`src/rtl/alu_pkg.sv`:
```
// alu_pkg: shared definitions for the ALU issue stage.
//   - ALU pattern codes driven on alu_pattern (ALU_PASS..ALU_NOR = 0..9)
//   - MIPS opcode / funct constants for the supported subset
//   - issue_t: decoded entry carried through the issue buffer
package alu_pkg;

  localparam logic [3:0] ALU_PASS = 4'd0;
  localparam logic [3:0] ALU_ADD  = 4'd1;
  localparam logic [3:0] ALU_AND  = 4'd2;
  localparam logic [3:0] ALU_OR   = 4'd3;
  localparam logic [3:0] ALU_SLL  = 4'd4;
  localparam logic [3:0] ALU_SRL  = 4'd5;
  localparam logic [3:0] ALU_SUB  = 4'd6;
  localparam logic [3:0] ALU_SRA  = 4'd7;
  localparam logic [3:0] ALU_SLT  = 4'd8;
  localparam logic [3:0] ALU_NOR  = 4'd9;

  localparam logic [5:0] OP_RTYPE = 6'h00;
  localparam logic [5:0] OP_ADDI  = 6'h08;
  localparam logic [5:0] OP_ADDIU = 6'h09;
  localparam logic [5:0] OP_SLTI  = 6'h0A;
  localparam logic [5:0] OP_ANDI  = 6'h0C;
  localparam logic [5:0] OP_ORI   = 6'h0D;
  localparam logic [5:0] OP_LUI   = 6'h0F;
  localparam logic [5:0] OP_LW    = 6'h23;
  localparam logic [5:0] OP_SW    = 6'h2B;

  localparam logic [5:0] FN_SLL  = 6'h00;
  localparam logic [5:0] FN_SRL  = 6'h02;
  localparam logic [5:0] FN_SRA  = 6'h03;
  localparam logic [5:0] FN_SLLV = 6'h04;
  localparam logic [5:0] FN_SRLV = 6'h06;
  localparam logic [5:0] FN_SRAV = 6'h07;
  localparam logic [5:0] FN_ADD  = 6'h20;
  localparam logic [5:0] FN_ADDU = 6'h21;
  localparam logic [5:0] FN_SUB  = 6'h22;
  localparam logic [5:0] FN_SUBU = 6'h23;
  localparam logic [5:0] FN_AND  = 6'h24;
  localparam logic [5:0] FN_OR   = 6'h25;
  localparam logic [5:0] FN_NOR  = 6'h27;
  localparam logic [5:0] FN_SLT  = 6'h2A;

  typedef struct packed {
    logic [31:0] a;
    logic [31:0] b;
    logic [3:0]  pattern;
    logic [4:0]  rd;
    logic        we;
    logic        illegal;
  } issue_t;

  localparam issue_t ISSUE_RESET = '0;

endpackage

```
`src/rtl/alu_decode.sv`:
```
// alu_decode: purely combinational decode of one MIPS-subset instruction
// and its register operands into an issue_t entry.
//   instr_i  : instruction word
//   rs_val_i : value of GPR[rs]
//   rt_val_i : value of GPR[rt]
//   issue_o  : ALU operands, pattern and writeback control
module alu_decode
  import alu_pkg::*;
(
  input  logic [31:0] instr_i,
  input  logic [31:0] rs_val_i,
  input  logic [31:0] rt_val_i,
  output issue_t      issue_o
);

  logic [5:0]  opcode;
  logic [5:0]  funct;
  logic [4:0]  rt_idx;
  logic [4:0]  rd_idx;
  logic [4:0]  shamt;
  logic [31:0] imm_sext;
  logic [31:0] imm_zext;
  issue_t      dec;

  // The rs index is not needed: its value already arrives as rs_val_i.
  logic unused_rs_idx;
  assign unused_rs_idx = ^instr_i[25:21];

  assign opcode   = instr_i[31:26];
  assign rt_idx   = instr_i[20:16];
  assign rd_idx   = instr_i[15:11];
  assign shamt    = instr_i[10:6];
  assign funct    = instr_i[5:0];
  assign imm_sext = {{16{instr_i[15]}}, instr_i[15:0]};
  assign imm_zext = {16'h0000, instr_i[15:0]};

  always_comb begin
    dec = ISSUE_RESET;
    if (opcode == OP_RTYPE) begin
      // Common R-type fields; cleared again below if the funct is unknown.
      dec.a  = rs_val_i;
      dec.b  = rt_val_i;
      dec.rd = rd_idx;
      dec.we = 1'b1;
      case (funct)
        FN_ADD, FN_ADDU: dec.pattern = ALU_ADD;
        FN_SUB, FN_SUBU: dec.pattern = ALU_SUB;
        FN_AND:          dec.pattern = ALU_AND;
        FN_OR:           dec.pattern = ALU_OR;
        FN_NOR:          dec.pattern = ALU_NOR;
        FN_SLT:          dec.pattern = ALU_SLT;
        FN_SLL: begin dec.a = {27'd0, shamt}; dec.pattern = ALU_SLL; end
        FN_SRL: begin dec.a = {27'd0, shamt}; dec.pattern = ALU_SRL; end
        FN_SRA: begin dec.a = {27'd0, shamt}; dec.pattern = ALU_SRA; end
        FN_SLLV:         dec.pattern = ALU_SLL;
        FN_SRLV:         dec.pattern = ALU_SRL;
        FN_SRAV:         dec.pattern = ALU_SRA;
        default: begin
          dec         = ISSUE_RESET;
          dec.illegal = 1'b1;
        end
      endcase
    end else begin
      dec.a  = rs_val_i;
      dec.rd = rt_idx;
      dec.we = 1'b1;
      case (opcode)
        OP_ADDI, OP_ADDIU: begin dec.b = imm_sext; dec.pattern = ALU_ADD; end
        OP_SLTI:           begin dec.b = imm_sext; dec.pattern = ALU_SLT; end
        OP_ANDI:           begin dec.b = imm_zext; dec.pattern = ALU_AND; end
        OP_ORI:            begin dec.b = imm_zext; dec.pattern = ALU_OR;  end
        // lui is executed as imm << 16 on the shifter.
        OP_LUI: begin
          dec.a       = 32'd16;
          dec.b       = imm_zext;
          dec.pattern = ALU_SLL;
        end
        OP_LW:  begin dec.b = imm_sext; dec.pattern = ALU_ADD; end
        OP_SW:  begin dec.b = imm_sext; dec.pattern = ALU_ADD; dec.we = 1'b0; end
        default: begin
          dec         = ISSUE_RESET;
          dec.illegal = 1'b1;
        end
      endcase
    end
    // $0 is hardwired; never request a write to it.
    if (dec.rd == 5'd0) dec.we = 1'b0;
  end

  assign issue_o = dec;

endmodule

```
`src/rtl/alu_issue.sv`:
```
// alu_issue: issue stage between register read and the execute ALU.
// Decodes the incoming instruction and holds decoded entries in a
// 2-entry in-order valid/ready skid buffer (head drives the outputs).
//   clk, rstn (async active-low), flush (sync, drops everything)
//   in_valid/in_ready, in_instr, in_rs_val, in_rt_val : upstream side
//   out_valid/out_ready, data_a, data_b, alu_pattern,
//   out_rd, out_we, out_illegal                        : ALU side
module alu_issue
  import alu_pkg::*;
(
  input  logic        clk,
  input  logic        rstn,
  input  logic        flush,
  input  logic        in_valid,
  output logic        in_ready,
  input  logic [31:0] in_instr,
  input  logic [31:0] in_rs_val,
  input  logic [31:0] in_rt_val,
  output logic        out_valid,
  input  logic        out_ready,
  output logic [31:0] data_a,
  output logic [31:0] data_b,
  output logic [3:0]  alu_pattern,
  output logic [4:0]  out_rd,
  output logic        out_we,
  output logic        out_illegal
);

  issue_t     dec;
  issue_t     head_q, head_d;
  issue_t     skid_q, skid_d;
  logic [1:0] occ_q, occ_d;
  logic       accept;
  logic       retire;

  alu_decode u_decode (
    .instr_i  (in_instr),
    .rs_val_i (in_rs_val),
    .rt_val_i (in_rt_val),
    .issue_o  (dec)
  );

  // in_ready depends only on registered occupancy, so out_ready never
  // reaches it combinationally.
  assign in_ready  = (occ_q != 2'd2);
  assign out_valid = (occ_q != 2'd0);
  assign accept    = in_valid & in_ready;
  assign retire    = out_valid & out_ready;

  always_comb begin
    head_d = head_q;
    skid_d = skid_q;
    occ_d  = occ_q;
    if (flush) begin
      // Payload registers keep their contents; only occupancy clears.
      occ_d = 2'd0;
    end else begin
      case (occ_q)
        2'd0: begin
          if (accept) begin
            head_d = dec;
            occ_d  = 2'd1;
          end
        end
        2'd1: begin
          case ({accept, retire})
            2'b10: begin skid_d = dec; occ_d = 2'd2; end
            2'b01: occ_d = 2'd0;
            2'b11: head_d = dec;
            default: ;
          endcase
        end
        2'd2: begin
          if (retire) begin
            head_d = skid_q;
            occ_d  = 2'd1;
          end
        end
        default: occ_d = 2'd0;
      endcase
    end
  end

  always_ff @(posedge clk or negedge rstn) begin
    if (!rstn) begin
      head_q <= ISSUE_RESET;
      skid_q <= ISSUE_RESET;
      occ_q  <= 2'd0;
    end else begin
      head_q <= head_d;
      skid_q <= skid_d;
      occ_q  <= occ_d;
    end
  end

  assign data_a      = head_q.a;
  assign data_b      = head_q.b;
  assign alu_pattern = head_q.pattern;
  assign out_rd      = head_q.rd;
  assign out_we      = head_q.we;
  assign out_illegal = head_q.illegal;

endmodule

```
`config.mk`:
```
export PLATFORM = ihp-sg13g2
export DESIGN_NAME = alu_issue
export DESIGN_NICKNAME = d
export VERILOG_FILES = /design/src/rtl/alu_pkg.sv /design/src/rtl/alu_decode.sv /design/src/rtl/alu_issue.sv
export SDC_FILE = /design/constraint.sdc
export NUM_CORES = 1
export LEC_CHECK = 0
export BUFFER_PORTS_ARGS = -buffer_cell sg13g2_buf_4
export CAP_MARGIN = 20
export CORE_MARGIN = 24
export CORE_UTILIZATION = 35
export DETAILED_ROUTE_END_ITERATION = 16
export SLEW_MARGIN = 10
export SYNTH_ARGS = -nofsm -noshare
export SYNTH_HDL_FRONTEND = slang
export SYNTH_SLANG_ARGS = --single-unit
export TNS_END_PERCENT = 10
```
`constraint.sdc`:
```
create_clock -name clk -period 1.65 [get_ports clk]
set_clock_uncertainty 0.1 [all_clocks]
set_input_delay 0.33 -clock clk [delete_from_list [all_inputs] [get_ports clk]]
set_output_delay 0.33 -clock clk [all_outputs]
set_load 0.01 [all_outputs]
```
Yosys cells after proc, flatten, opt, wreduce, memory -nomap -nowiden
Cells that the tools add are included.

word-level totals
  bits in registers = 152
  input bits = 101
  output and inout bits = 77
  logic and storage cells = 90

cells by class
  equal/unequal tests = 33
  mux-type cells = 20
  bitwise gates (word level) = 3
  reductions and logical operators = 21

operators by type and width
  operator                                                         number
  75-bit 2-to-1 mux                                                4
  75-bit case mux with 3 select lines                              1
  36-bit case mux with 5 select lines                              1
  32-bit case mux with 2 select lines                              2
  6-bit == test, second input constant                             10
  6-bit by 4-bit == test with 1-bit output, second input constant  6
  4-bit case mux with 9 select lines                               1
  32-bit 2-to-1 mux                                                1
  6-bit by 3-bit == test with 1-bit output, second input constant  3
  14-bit OR reduction                                              1
  7-bit OR reduction                                               2
  6-bit by 2-bit == test with 1-bit output, second input constant  2
  6-bit logical NOT                                                2
  11-bit OR reduction                                              1
  2-bit OR reduction                                               5
  8-bit OR reduction                                               1
  7-bit 2-to-1 mux                                                 1
  2-bit == test, second input constant                             3
  2-bit 2-to-1 mux                                                 3
  2-bit != test, second input constant                             3
  3-bit != test, second input constant                             2
  2-bit case mux with 3 select lines                               1
  3-bit AND reduction                                              2
  5-bit logical NOT                                                1
  14 further kinds                                                 18

Logic depth before layout (Yosys ltp)
Gate-level depths: netlist of run 1.

  word-level depth = 8
  depth in mapped cells = 9
  mapped depth without buffers = 6

Modules after synthesis
From an unflattened synthesis of run 1, not the netlist that was laid out.

unflattened totals
  cell total of the unflattened synthesis = 630
  area total of the unflattened synthesis = 14153.9 um^2

by module, submodules not included
  module      instances  cells each  area an instance (um^2)  sequential area each (um^2)
  alu_issue   1          419         12091.2                  7446.3
  alu_decode  1          211         2062.7                   0.0

Worst setup path before layout of run 1
No wires, ideal clock.

  path type = input to register
  start point = input port in_instr[27]
  end point = register skid_q[65] (netlist name)
  library setup time = 0.127 ns
  arrival time = 1.281 ns
  required time = 1.423 ns
  setup slack = 0.142 ns
  cell stages on the path = 9
  path buffers = 4
  cell sequence = buf_8 or3_1 buf_4 nor4_2 nand3b_1 and3_1 buf_8 buf_16 o21ai_1

on the way
  word-level cells in the longest chain between the ends = 4
  elaborated cells between the ends (all ways) = 12
  classes of those cells = eq/ne: 8; mux: 2; reduce/logical: 2

ends and longest elaborated chain
  element                                                                           RTL line          source
  from (decl)                                                                       alu_issue.sv:16   input logic [31:0] in_instr,
  6-bit by 4-bit == test with 1-bit output / 6-bit == test (equally long branches)  alu_decode.sv:67  case (opcode)
  7-bit OR reduction (no source line)                                               -
  32-bit case mux with 2 select lines                                               alu_decode.sv:67
  75-bit 2-to-1 mux *                                                               alu_decode.sv:39  if (opcode == OP_RTYPE) begin
  to (signal assigned)                                                              alu_issue.sv:91   skid_q <= skid_d;
  to (decl)                                                                         alu_issue.sv:31   issue_t skid_q, skid_d;

Mark *: on every way between the ends. The rest lies on a longest branch, timed or not.
A chain may end at the register's enable or synchronous reset.

Final worst setup path of run 1
  start point = register occ_q[1]
  end point = output port in_ready

on the way
  word-level cells in the longest chain between the ends = 1

ends and longest elaborated chain
  element                 RTL line         source
  from (decl)             alu_issue.sv:32  logic [1:0] occ_q, occ_d;
  from (signal assigned)  alu_issue.sv:88  occ_q <= 2'd0;
  from (signal assigned)  alu_issue.sv:92  occ_q <= occ_d;
  2-bit != test           alu_issue.sv:45  assign in_ready = (occ_q != 2'd2);
  to (decl)               alu_issue.sv:15  output logic in_ready,

Every way passes these cells.

==> results of run 1 <==
[sequential cells by signal, indices dropped and copies added (netlist names)]
name,count
occ_q,2
skid_q,75
out_rd,5
data_b,32
out_we,1
out_illegal,1
data_a,32
alu_pattern,4
[synth_stat cells]
| cell | count | area, um^2 |
|---|---|---|
| or3_1 | 7 | 88.9 |
| or2_2 | 1 | 10.9 |
| and3_1 | 7 | 88.9 |
| nand4_1 | 9 | 98.0 |
| buf_4 | 2 | 29.0 |
| inv_1 | 31 | 169 |
| nor4_1 | 4 | 43.5 |
| nand2_1 | 212 | 1540 |
| nor3_2 | 1 | 16.3 |
| a21o_1 | 9 | 114 |
| buf_1 | 41 | 298 |
| a21oi_2 | 1 | 14.5 |
| nor4_2 | 2 | 43.5 |
| dfrbpq_1 | 152 | 7450 |
| and2_1 | 2 | 18.1 |
| buf_2 | 28 | 254 |
| or2_1 | 3 | 27.2 |
| nor2b_1 | 11 | 99.8 |
| a221oi_1 | 3 | 43.5 |
| buf_8 | 9 | 212 |
| nand2b_1 | 9 | 81.6 |
| buf_16 | 6 | 272 |
| nand3b_1 | 5 | 63.5 |
| a22oi_1 | 48 | 521 |
| a21oi_1 | 76 | 689 |
| and4_1 | 1 | 14.5 |
| nor2_1 | 7 | 50.8 |
| mux2_1 | 5 | 90.7 |
| o21ai_1 | 160 | 1450 |
| nor3_1 | 54 | 490 |
| nand3_1 | 6 | 54.4 |
[cell type report]
| cell class | instances | area, um^2 |
|---|---|---|
| Clock buffer | 49 | 1500 |
| Multi-Input combinational cell | 643 | 5760 |
| Timing Repair Buffer | 345 | 4080 |
| Clock inverter | 8 | 43.5 |
| Fill cell | 2385 | 21700 |
| Sequential cell | 152 | 7450 |
| Inverter | 31 | 169 |
[routing by layer]
metal | share of wire | wire [um] | vias up
Metal1 | - | - | 3910
Metal2 | 0.51 | 18700 | 3383
Metal3 | 0.47 | 17300 | 119
Metal4 | 0.018 | 651 | 4
Metal5 | 0.0015 | 54 | -
[cells in the final DEF, fill, tap and decap left out, drive strengths merged, types with 2 or more instances in the layout]
master and n:
and2 2, inv 39, mux2 5, a221oi 3, dfrbpq 152, nor4 6, nand2b 9, nand2 212
nor3 55, a21o 9, nand3b 5, nand4 9, nor2b 11, a22oi 48, or2 4, nor2 7
buf 393, a21oi 77, or3 7, and3 7, nand3 6, o21ai 160
[power groups by stage]
stage               clock, mW  sequential [mW]  combinational [mW]
floorplan                   0             5.57               0.408
global placement            0             5.57               0.931
detailed placement          0             5.57               0.945
CTS                      4.24             5.53               0.948
global route             4.41             5.55                1.04
finish                   4.18             5.53               0.940
[cell families (layout without fill, tap and decap cells)]
logic type / Yosys count / after routing / share of synthesized area
buffers and inverters: 117 / 433 / 0.0855
AND/OR/NAND/NOR: 341 / 341 / 0.196
AO/OA/AOI/OAI: 297 / 297 / 0.196
multiplexers: 5 / 5 / 0.00629
flip-flops: 152 / 152 / 0.516
[how the worst max path moves through the flow]
| stage | slack [ns] | to | depth (start not counted) | startpoint |
|---|---|---|---|---|
| after global placement | 0.002 | data_a[31] | 8 | in_instr[27] |
| after detailed placement | -0.03 | skid_q[50] | 8 | in_instr[27] |
| after CTS | 0.03 | in_ready | 4 | occ_q[1] |
| final | 0.12 | in_ready | 4 | occ_q[1] |
| after floorplan | 0.14 | skid_q[65] | 9 | in_instr[27] |
| after global routing | 0.04 | in_ready | 4 | occ_q[1] |
[worst reg2reg max path, stage by stage, from the launching register on]
cell and delay (ns):
dfrbpq_2 0.23, mux2_1 0.19, a22oi_1 0.12, buf_2 0.17, buf_1 0.20, buf_1 0.15, nor3_1 0.06, a21oi_1 0.08
o21ai_1 0.05
[timing repair]
item                                    CTS  global route
hold endpoints to repair                  0             1
pin swaps                                 0             0
gates resized for setup                   1             1
hold buffers                              0             1
endpoints found under the setup margin    1             1
==> qor.txt, run 1 <==
outcome - finished with violations
failing checks - max-fanout violations
die area - 63000 um^2
post-synthesis sequential area ratio - 0.516
worst hold endpoint - occ_q[1]
post-layout instance area - 19000 um^2
Global Route Metal2 Usage - 0.180
crit-path max cell delay - 0.23 ns
DP Area - 17400 um^2
drt total wl - 36.7 mm
Psw - 1.90 mW
clock power share - 0.392
Tap Count - 0
Worst VDD drop - 8390 uV
CP top delay family - buffers and inverters
Vias - 7416
layout overhead on the synthesized area - 31.6%
Lkg Pwr - 1500 nW
Yosys reg bits - 152
peak fanout along the critical path - 8
wire per inst - 29.9 um
Sw Share - 0.178
Final WS setup - 0.122 ns
Worst-path clk slew - 0.03 ns
GR peak layer - Metal2
data required time of the worst path - 1.22 ns
Initial Utilization - 0.355
Final nets - 1323
Post-Place Cells - 1170
Comb pwr share - 0.088
Worst Tran Pin Value - 0.335 ns
diode count - 0
count of pins over their slew limit - 0
syn_area_per_cell - 15.8 um^2
Post-Syn Area - 14400 um^2
DIE HEIGHT - 251 um
Int Pwr - 8.75 mW
GR Layer Usage Metal3 - 0.130
htree depth - 5
hold path cells - 2
post-DR vias/cell - 6.04
Seq pwr share - 0.519
Crit path arrival time - 1.10 ns
DRC Markers - 0
post-route ant nets - 0
Die W - 251 um
FP Rows - 53
share of cells above drive strength 1 - 0.226
Fin. Hold Viols - 0
setup violators final - 0
Synth Instances - 912
max-cap violations - 0
Hold WC Path Type - primary input to flop
antenna violations before repair - 0
first-pass GRT wire length - 54.5 mm
critical path's slowest cell - dfrbpq_2
Worst Reg-to-Reg Cells - 8
Pwr Total - 10.7 mW
total number of yosys warnings - 1
Syn Nets - 1013
number of setup buffers added after CTS - 0
crit share post-route - 0.926
largest net degree at the start of global routing - 17
IO Port Bufs - 172
Root Buffer - buf_8
Reg2Reg Launch Point - occ_q[1]
DP HPWL - 29.6 mm
Tot GR Track Use - 0.0765
max-fanout violation count - 1
r2r setup slk - 0.18 ns
element type at the critical path end - output pin
RSZ-0062 raised after global routing - no
CTS Buffer Depth - 3
GRT overflow - 0
worst-skew pair later-pin latency - 0.37 ns
vias in the first global route - 7597
Reg-to-Reg End - data_a[6]
first-pass iteration count of the detailed router - 4
DR iter-0 viols - 341
TritonCTS clock tree - done
post-synthesis cell type count - 31
Worst Min Path Start - out_ready
Metal4 GRT Util - 0.000976
post-layout minimum cycle time - 1.53 ns
Core ar. - 40700 um^2
TNS Setup - 0 ns
Num CTS Buffers - 49
Clock Sinks - 152
WHS - 0.0190 ns
routability cong. - 0.534
power per cell area - 561 nW/um^2
Max-slew headroom - 0.866
Post-Route Utilization - 0.467
non-filler cells, final - 1228
Crit path buffers/inverters - 3
IO Pins - 178
critical path class - flop to output pin
Max Clk Rate - 655 MHz
worst slack at placement - -0.0312 ns
crit-path cells - nor2b_2, inv_1, buf_2, buf_4
startpoint types - flop
(Power assumes the default switching activity.)
==> run 2: changes to the inputs <==
--- a/config.mk
+++ b/config.mk
@@ -7,9 +7,10 @@
 export LEC_CHECK = 0
 export BUFFER_PORTS_ARGS = -buffer_cell sg13g2_buf_4
 export CAP_MARGIN = 20
-export CORE_MARGIN = 24
+export CORE_MARGIN = 20
 export CORE_UTILIZATION = 35
 export DETAILED_ROUTE_END_ITERATION = 16
+export RECOVER_POWER = 25
 export SLEW_MARGIN = 10
 export SYNTH_ARGS = -nofsm -noshare
 export SYNTH_HDL_FRONTEND = slang
==> run 2 against run 1 <==
Effect of this change:
- the run still ends with max-fanout violations unresolved
- register-to-register slack lost 0.05 ns
- sequential share of layout area shrank 0.45 points
- cell count grew 0.57%
- cell area grew 1.2%
- sequential power is essentially flat
- die area shrank 6.3%
- flip-flop and latch count is the same
- setup slack gained 0.0020 ns
- total power grew 0.16%
- via count grew 1.6%
- core utilization grew 0.66 points
- highest routed layer is now Metal4
==> qor.txt, run 2 (synthesized netlist as in run 1, its figures left out) <==
antenna violations before repair - 0 (unchanged)
peak fanout along the critical path - 8 (unchanged)
Root Buffer - buf_8
Final nets - 1330 (+0.53%)
wl on Metal2 - 18.8 mm (+0.87%)
Core ar. - 40600 um^2 (-0.24%)
DR iter-0 viols - 359 (+5.3%)
DRC Markers - 0 (unchanged)
clock power share - 0.393 (about the same)
first-pass iteration count of the detailed router - 5 (+1)
worst-skew pair later-pin latency - 0.36 ns (about the same)
Max Clk Rate - 655 MHz (+0.13%)
startpoint types - flop
Die W - 243 um (-3.2%)
WL Metal4 - 976 um (+50%)
power per cell area - 555 nW/um^2 (-1.0%)
post-DR vias/cell - 6.10 (+1.0%)
Routed Metal3 length - 16.4 mm (-5.0%)
vias in the first global route - 7668 (+0.93%)
critical path class - flop to output pin
post-route ant nets - 0 (unchanged)
Fin. Hold Viols - 0 (unchanged)
count of pins over their slew limit - 0 (unchanged)
TNS Setup - 0 ns (unchanged)
drt total wl - 36.3 mm (-1.2%)
Lkg Pwr - 1480 nW (-1.2%)
Int Pwr - 8.75 mW (about the same)
Tap Count - 0 (unchanged)
WHS - 0.0253 ns (+0.00630 ns)
hold path cells - 2 (unchanged)
commonest non-fill, non-tap cell in the layout - nand2_1
outcome - finished with violations
crit share post-route - 0.925 (-0.00121)
largest net degree at the start of global routing - 17 (unchanged)
Worst-path clk slew - 0.03 ns (about the same)
element type at the critical path end - output pin
Worst Tran Pin Value - 0.316 ns (-0.0192 ns)
setup violators final - 0 (unchanged)
worst slack at placement - -0.0215 ns (+0.00962 ns)
Seq pwr share - 0.518 (about the same)
Vias - 7533 (+1.6%)
DP HPWL - 28.7 mm (-3.1%)
max reg flops - 75 (unchanged)
TritonCTS clock tree - done
Worst Reg-to-Reg Cells - 7 (-1)
Comb pwr share - 0.088 (about the same)
commonest cells after routing, fill and taps aside - nand2_1 (212), buf_4 (179), o21ai_1 (160), dfrbpq_1 (151), buf_1 (121)
DIE HEIGHT - 243 um (-3.2%)
Final WS setup - 0.124 ns (+0.00199 ns)
Worst VDD drop - 16700 uV (+99%)
post-layout minimum cycle time - 1.53 ns (-0.00199 ns)
Sw Share - 0.179 (+0.00106)
IO Port Bufs - 172 (unchanged)
Initial Utilization - 0.356 (+0.000841)
max-fanout violation count - 1 (unchanged)
Hold WC Path Type - primary input to flop
Max Used Layer - Metal4
max-cap violations - 0 (unchanged)
r2r setup slk - 0.13 ns (-0.05 ns)
layout overhead on the synthesized area - 33.2%
Top reg by flops - skid_q
RSZ-0062 raised after global routing - no
CTS Buffer Depth - 3 (unchanged)
FP Rows - 53 (unchanged)
Num CTS Buffers - 49 (unchanged)
data required time of the worst path - 1.22 ns (about the same)
first-pass GRT wire length - 54.0 mm (-0.87%)
diode count - 0 (unchanged)
IO Pins - 178 (unchanged)
failing checks - max-fanout violations
Tot GR Track Use - 0.0798 (+0.00333)
die area - 59100 um^2 (-6.3%)
GRT overflow - 0 (unchanged)
Crit path arrival time - 1.10 ns (about the same)
Psw - 1.91 mW (+0.76%)
htree depth - 5 (unchanged)
wire per inst - 29.4 um (-1.7%)
Max-slew headroom - 0.874 (+0.00765)
Clock Sinks - 152 (unchanged)
share of cells above drive strength 1 - 0.223 (-0.00209)
routability cong. - 0.526 (-1.4%)
==> run 2: changes by cell type in the layout (fill, tap and decap cells not counted), sizes merged <==
cell / delta
buf: -3
dlygate4sd3: +10
==> run 2: metal layers <==
metal	GRT usage	vias to the layer above
Metal1	-	3907
Metal2	0.196	3452
Metal3	0.130	174
Metal4	0.000592	0
Metal5	0	-
==> run 2: power by group through the flow <==
stage / sequential (mW) / combinational, mW / clock [mW]
floorplan: 5.57 / 0.408 / 0
global placement: 5.57 / 0.922 / 0
detailed placement: 5.57 / 0.934 / 0
CTS: 5.53 / 0.941 / 4.22
global route: 5.55 / 1.04 / 4.39
finish: 5.53 / 0.942 / 4.20
==> run 2: path summary, 6_finish.rpt <==
path                             from         end
max                          occ_q[1]    in_ready
min                         out_ready    occ_q[1]
max reg2reg                  occ_q[0]  skid_q[16]
min reg2reg                skid_q[72]  skid_q[72]
max in group asynchronous        rstn  skid_q[10]
min in group asynchronous        rstn  skid_q[32]
==> run 2: cell type report <==
cell class / count / area [um^2]
Clock buffer: 49 / 1500
Clock inverter: 8 / 43.5
Fill cell: 2388 / 21400
Inverter: 31 / 169
Multi-Input combinational cell: 643 / 5760
Sequential cell: 152 / 7450
Timing Repair Buffer: 352 / 4300
==> run 2: what timing repair did <==
| item | in CTS | in global routing |
|---|---|---|
| endpoints found under the hold margin | 0 | 11 |
| setup buffers | 1 | 0 |
| setup endpoints to repair | 1 | 23 |
| hold buffers | 0 | 11 |
| gates resized for setup | 1 | 3 |
==> run 2: stage by stage <==
stage / util / std cells / power, mW / cell area, um^2
2_1_floorplan: - / 912 / 5.98 / 14400
3_3_place_gp: 0.432 / 1164 / 6.49 / 17500
3_5_place_dp: 0.432 / 1166 / 6.51 / 17500
4_1_cts: 0.471 / 1224 / 10.7 / 19100
5_1_grt: 0.474 / 1235 / 11.0 / 19200
6_report: 0.474 / 1235 / 10.7 / 19200
==> run 2: worst max-delay path, cell delays in order, from the launching register on <==
cell and delay (ns):
dfrbpq_2 0.24, nor2b_2 0.16, inv_1 0.09, buf_2 0.14
buf_4 0.10
==> run 3: changes to the inputs <==
--- a/config.mk
+++ b/config.mk
@@ -7,9 +7,12 @@
 export LEC_CHECK = 0
 export BUFFER_PORTS_ARGS = -buffer_cell sg13g2_buf_4
 export CAP_MARGIN = 20
+export CELL_PAD_IN_SITES_DETAIL_PLACEMENT = 1
+export CELL_PAD_IN_SITES_GLOBAL_PLACEMENT = 2
 export CORE_MARGIN = 20
 export CORE_UTILIZATION = 35
 export DETAILED_ROUTE_END_ITERATION = 16
+export PLACE_DENSITY_LB_ADDON = 0.1
 export RECOVER_POWER = 25
 export SLEW_MARGIN = 10
 export SYNTH_ARGS = -nofsm -noshare
==> run 3 against run 2 <==
Effect of this change:
- routed wire length increased by 7.1%
- flip-flop and latch count unchanged
- the flow still finishes with violations (max-fanout violations)
- critical path type unchanged
- clock power about the same
- sequential share of layout area increased by 0.34 points
- largest power group unchanged
- fmax increased by 2.8%
- largest cell class unchanged
- register-to-register slack improved by 0.06 ns
==> qor.txt, run 3 (synthesized netlist as in run 1, its figures left out) <==
Top reg by flops - skid_q
Tap Count - 0 (unchanged)
element type at the critical path end - output pin
Clock Sinks - 152 (unchanged)
CTS Buffer Depth - 3 (unchanged)
power per cell area - 561 nW/um^2 (+1.1%)
setup violators final - 0 (unchanged)
Core ar. - 40600 um^2 (unchanged)
post-layout instance area - 19100 um^2 (-0.89%)
DR iter-0 viols - 267 (-26%)
GRT overflow - 0 (unchanged)
FP Rows - 53 (unchanged)
Vias - 7448 (-1.1%)
crit-path cells - nor2b_2, inv_1, buf_2, buf_4
Reg2Reg Launch Point - occ_q[1]
Root Buffer - buf_8
htree depth - 5 (unchanged)
Worst Tran Pin Value - 0.269 ns (-0.0472 ns)
post-DR vias/cell - 6.05 (-0.81%)
critical path's slowest cell - dfrbpq_1
Final nets - 1326 (-0.30%)
antenna violations before repair - 0 (unchanged)
startpoint types - flop
share of cells above drive strength 1 - 0.229 (+0.00560)
worst setup path start - occ_q[1]
max-fanout violation count - 1 (unchanged)
DP HPWL - 31.1 mm (+8.2%)
Num CTS Buffers - 49 (unchanged)
critical path class - flop to output pin
drt total wl - 38.8 mm (+7.1%)
post-route ant nets - 0 (unchanged)
TritonCTS clock tree - done
wire per inst - 31.6 um (+7.4%)
diode count - 0 (unchanged)
Hold WC Path Type - primary input to flop
Max Clk Rate - 674 MHz (+2.8%)
Worst-path clk slew - 0.03 ns (about the same)
Worst Min Path Start - out_ready
crit-path max cell delay - 0.24 ns (about the same)
DP Area - 17500 um^2 (-0.40%)
commonest non-fill, non-tap cell in the layout - nand2_1
Crit path buffers/inverters - 3 (unchanged)
crit share post-route - 0.900 (-0.0251)
Worst VDD drop - 14800 uV (-11%)
post-layout minimum cycle time - 1.48 ns (-0.0413 ns)
DRC Markers - 0 (unchanged)
failing checks - max-fanout violations
Lkg Pwr - 1370 nW (-7.3%)
count of pins over their slew limit - 0 (unchanged)
layout overhead on the synthesized area - 32.0%
Die W - 243 um (unchanged)
worst-skew pair later-pin latency - 0.37 ns (about the same)
IO Pins - 178 (unchanged)
IO Port Bufs - 172 (unchanged)
max reg flops - 75 (unchanged)
commonest cells after routing, fill and taps aside - nand2_1 (212), buf_4 (183), o21ai_1 (160), dfrbpq_1 (152), buf_1 (118)
die area - 59100 um^2 (unchanged)
Initial Utilization - 0.356 (unchanged)
largest net degree at the start of global routing - 17 (unchanged)
DIE HEIGHT - 243 um (unchanged)
Pwr Total - 10.7 mW (+0.22%)
Tot GR Track Use - 0.0866 (+0.00675)
Max-slew headroom - 0.893 (+0.0188)
outcome - finished with violations
data required time of the worst path - 1.22 ns (about the same)
Crit path arrival time - 1.05 ns (-0.05 ns)
first-pass GRT wire length - 58.6 mm (+8.4%)
peak fanout along the critical path - 8 (unchanged)
routability cong. - 0.525 (-0.28%)
Fin. Hold Viols - 0 (unchanged)
vias in the first global route - 8258 (+7.7%)
first-pass iteration count of the detailed router - 4 (-1)
max-cap violations - 0 (unchanged)
RSZ-0062 raised after global routing - no
CP top delay family - buffers and inverters
## run 3: changes by cell type in the layout (fill, tap and decap cells not counted)
cell,delta
buf_4,+4
dfrbpq_1,+1
buf_2,+7
buf_16,-2
dlygate4sd3_1,-8
buf_1,-3
dfrbpq_2,-1
buf_8,-2
## run 3: cell type report
cell class                      instances  area, um^2
Fill cell                            2801       21500
Sequential cell                       152        7450
Multi-Input combinational cell        643        5760
Timing Repair Buffer                  348        4140
Clock buffer                           49        1500
Inverter                               31         169
Clock inverter                          8        43.5
## run 3: repair_timing
action / in CTS / in global routing
gates cloned: 0 / 0
resized for setup: 1 / 1
hold endpoints to repair: 0 / 3
pin swaps: 0 / 1
hold buffers: 0 / 3
setup buffers: 0 / 1
endpoints found under the setup margin: 1 / 2
## run 3: power by group
group          switching (mW)  internal (mW)
registers               0.112           5.42
logic                   0.506          0.444
clock network            1.32           2.89
## run 3: layer usage
layer	routed length, um	global-route usage
Metal5	0	0
Metal3	19000	0.153
Metal4	172	0
Metal2	19700	0.198
## run 3: final timing paths
| path | to | slack, ns | depth (start not counted) |
|---|---|---|---|
| max in group asynchronous | skid_q[49] | 0.64 | 3 |
| hold reg to reg | skid_q[16] | 0.18 | 2 |
| hold / removal | occ_q[1] | 0.02 | 2 |
| setup reg to reg | out_we | 0.19 | 8 |
| setup / recovery | in_ready | 0.17 | 4 |
| min in group asynchronous | skid_q[64] | 0.34 | 2 |
## run 3: metrics by stage
stage / hold slack, ns / setup TNS [ns] / std cells / setup slack, ns / utilization
floorplan: 0.162 / 0 / 912 / 0.142 / -
CTS: 0.000318 / 0 / 1227 / 0.0546 / 0.469
detailed placement: 0.176 / -2.14 / 1170 / -0.0685 / 0.430
global route: 0.000520 / 0 / 1231 / 0.0158 / 0.470
finish: 0.0176 / 0 / 1231 / 0.166 / 0.470
global placement: 0.171 / -0.0824 / 1170 / -0.0150 / 0.430
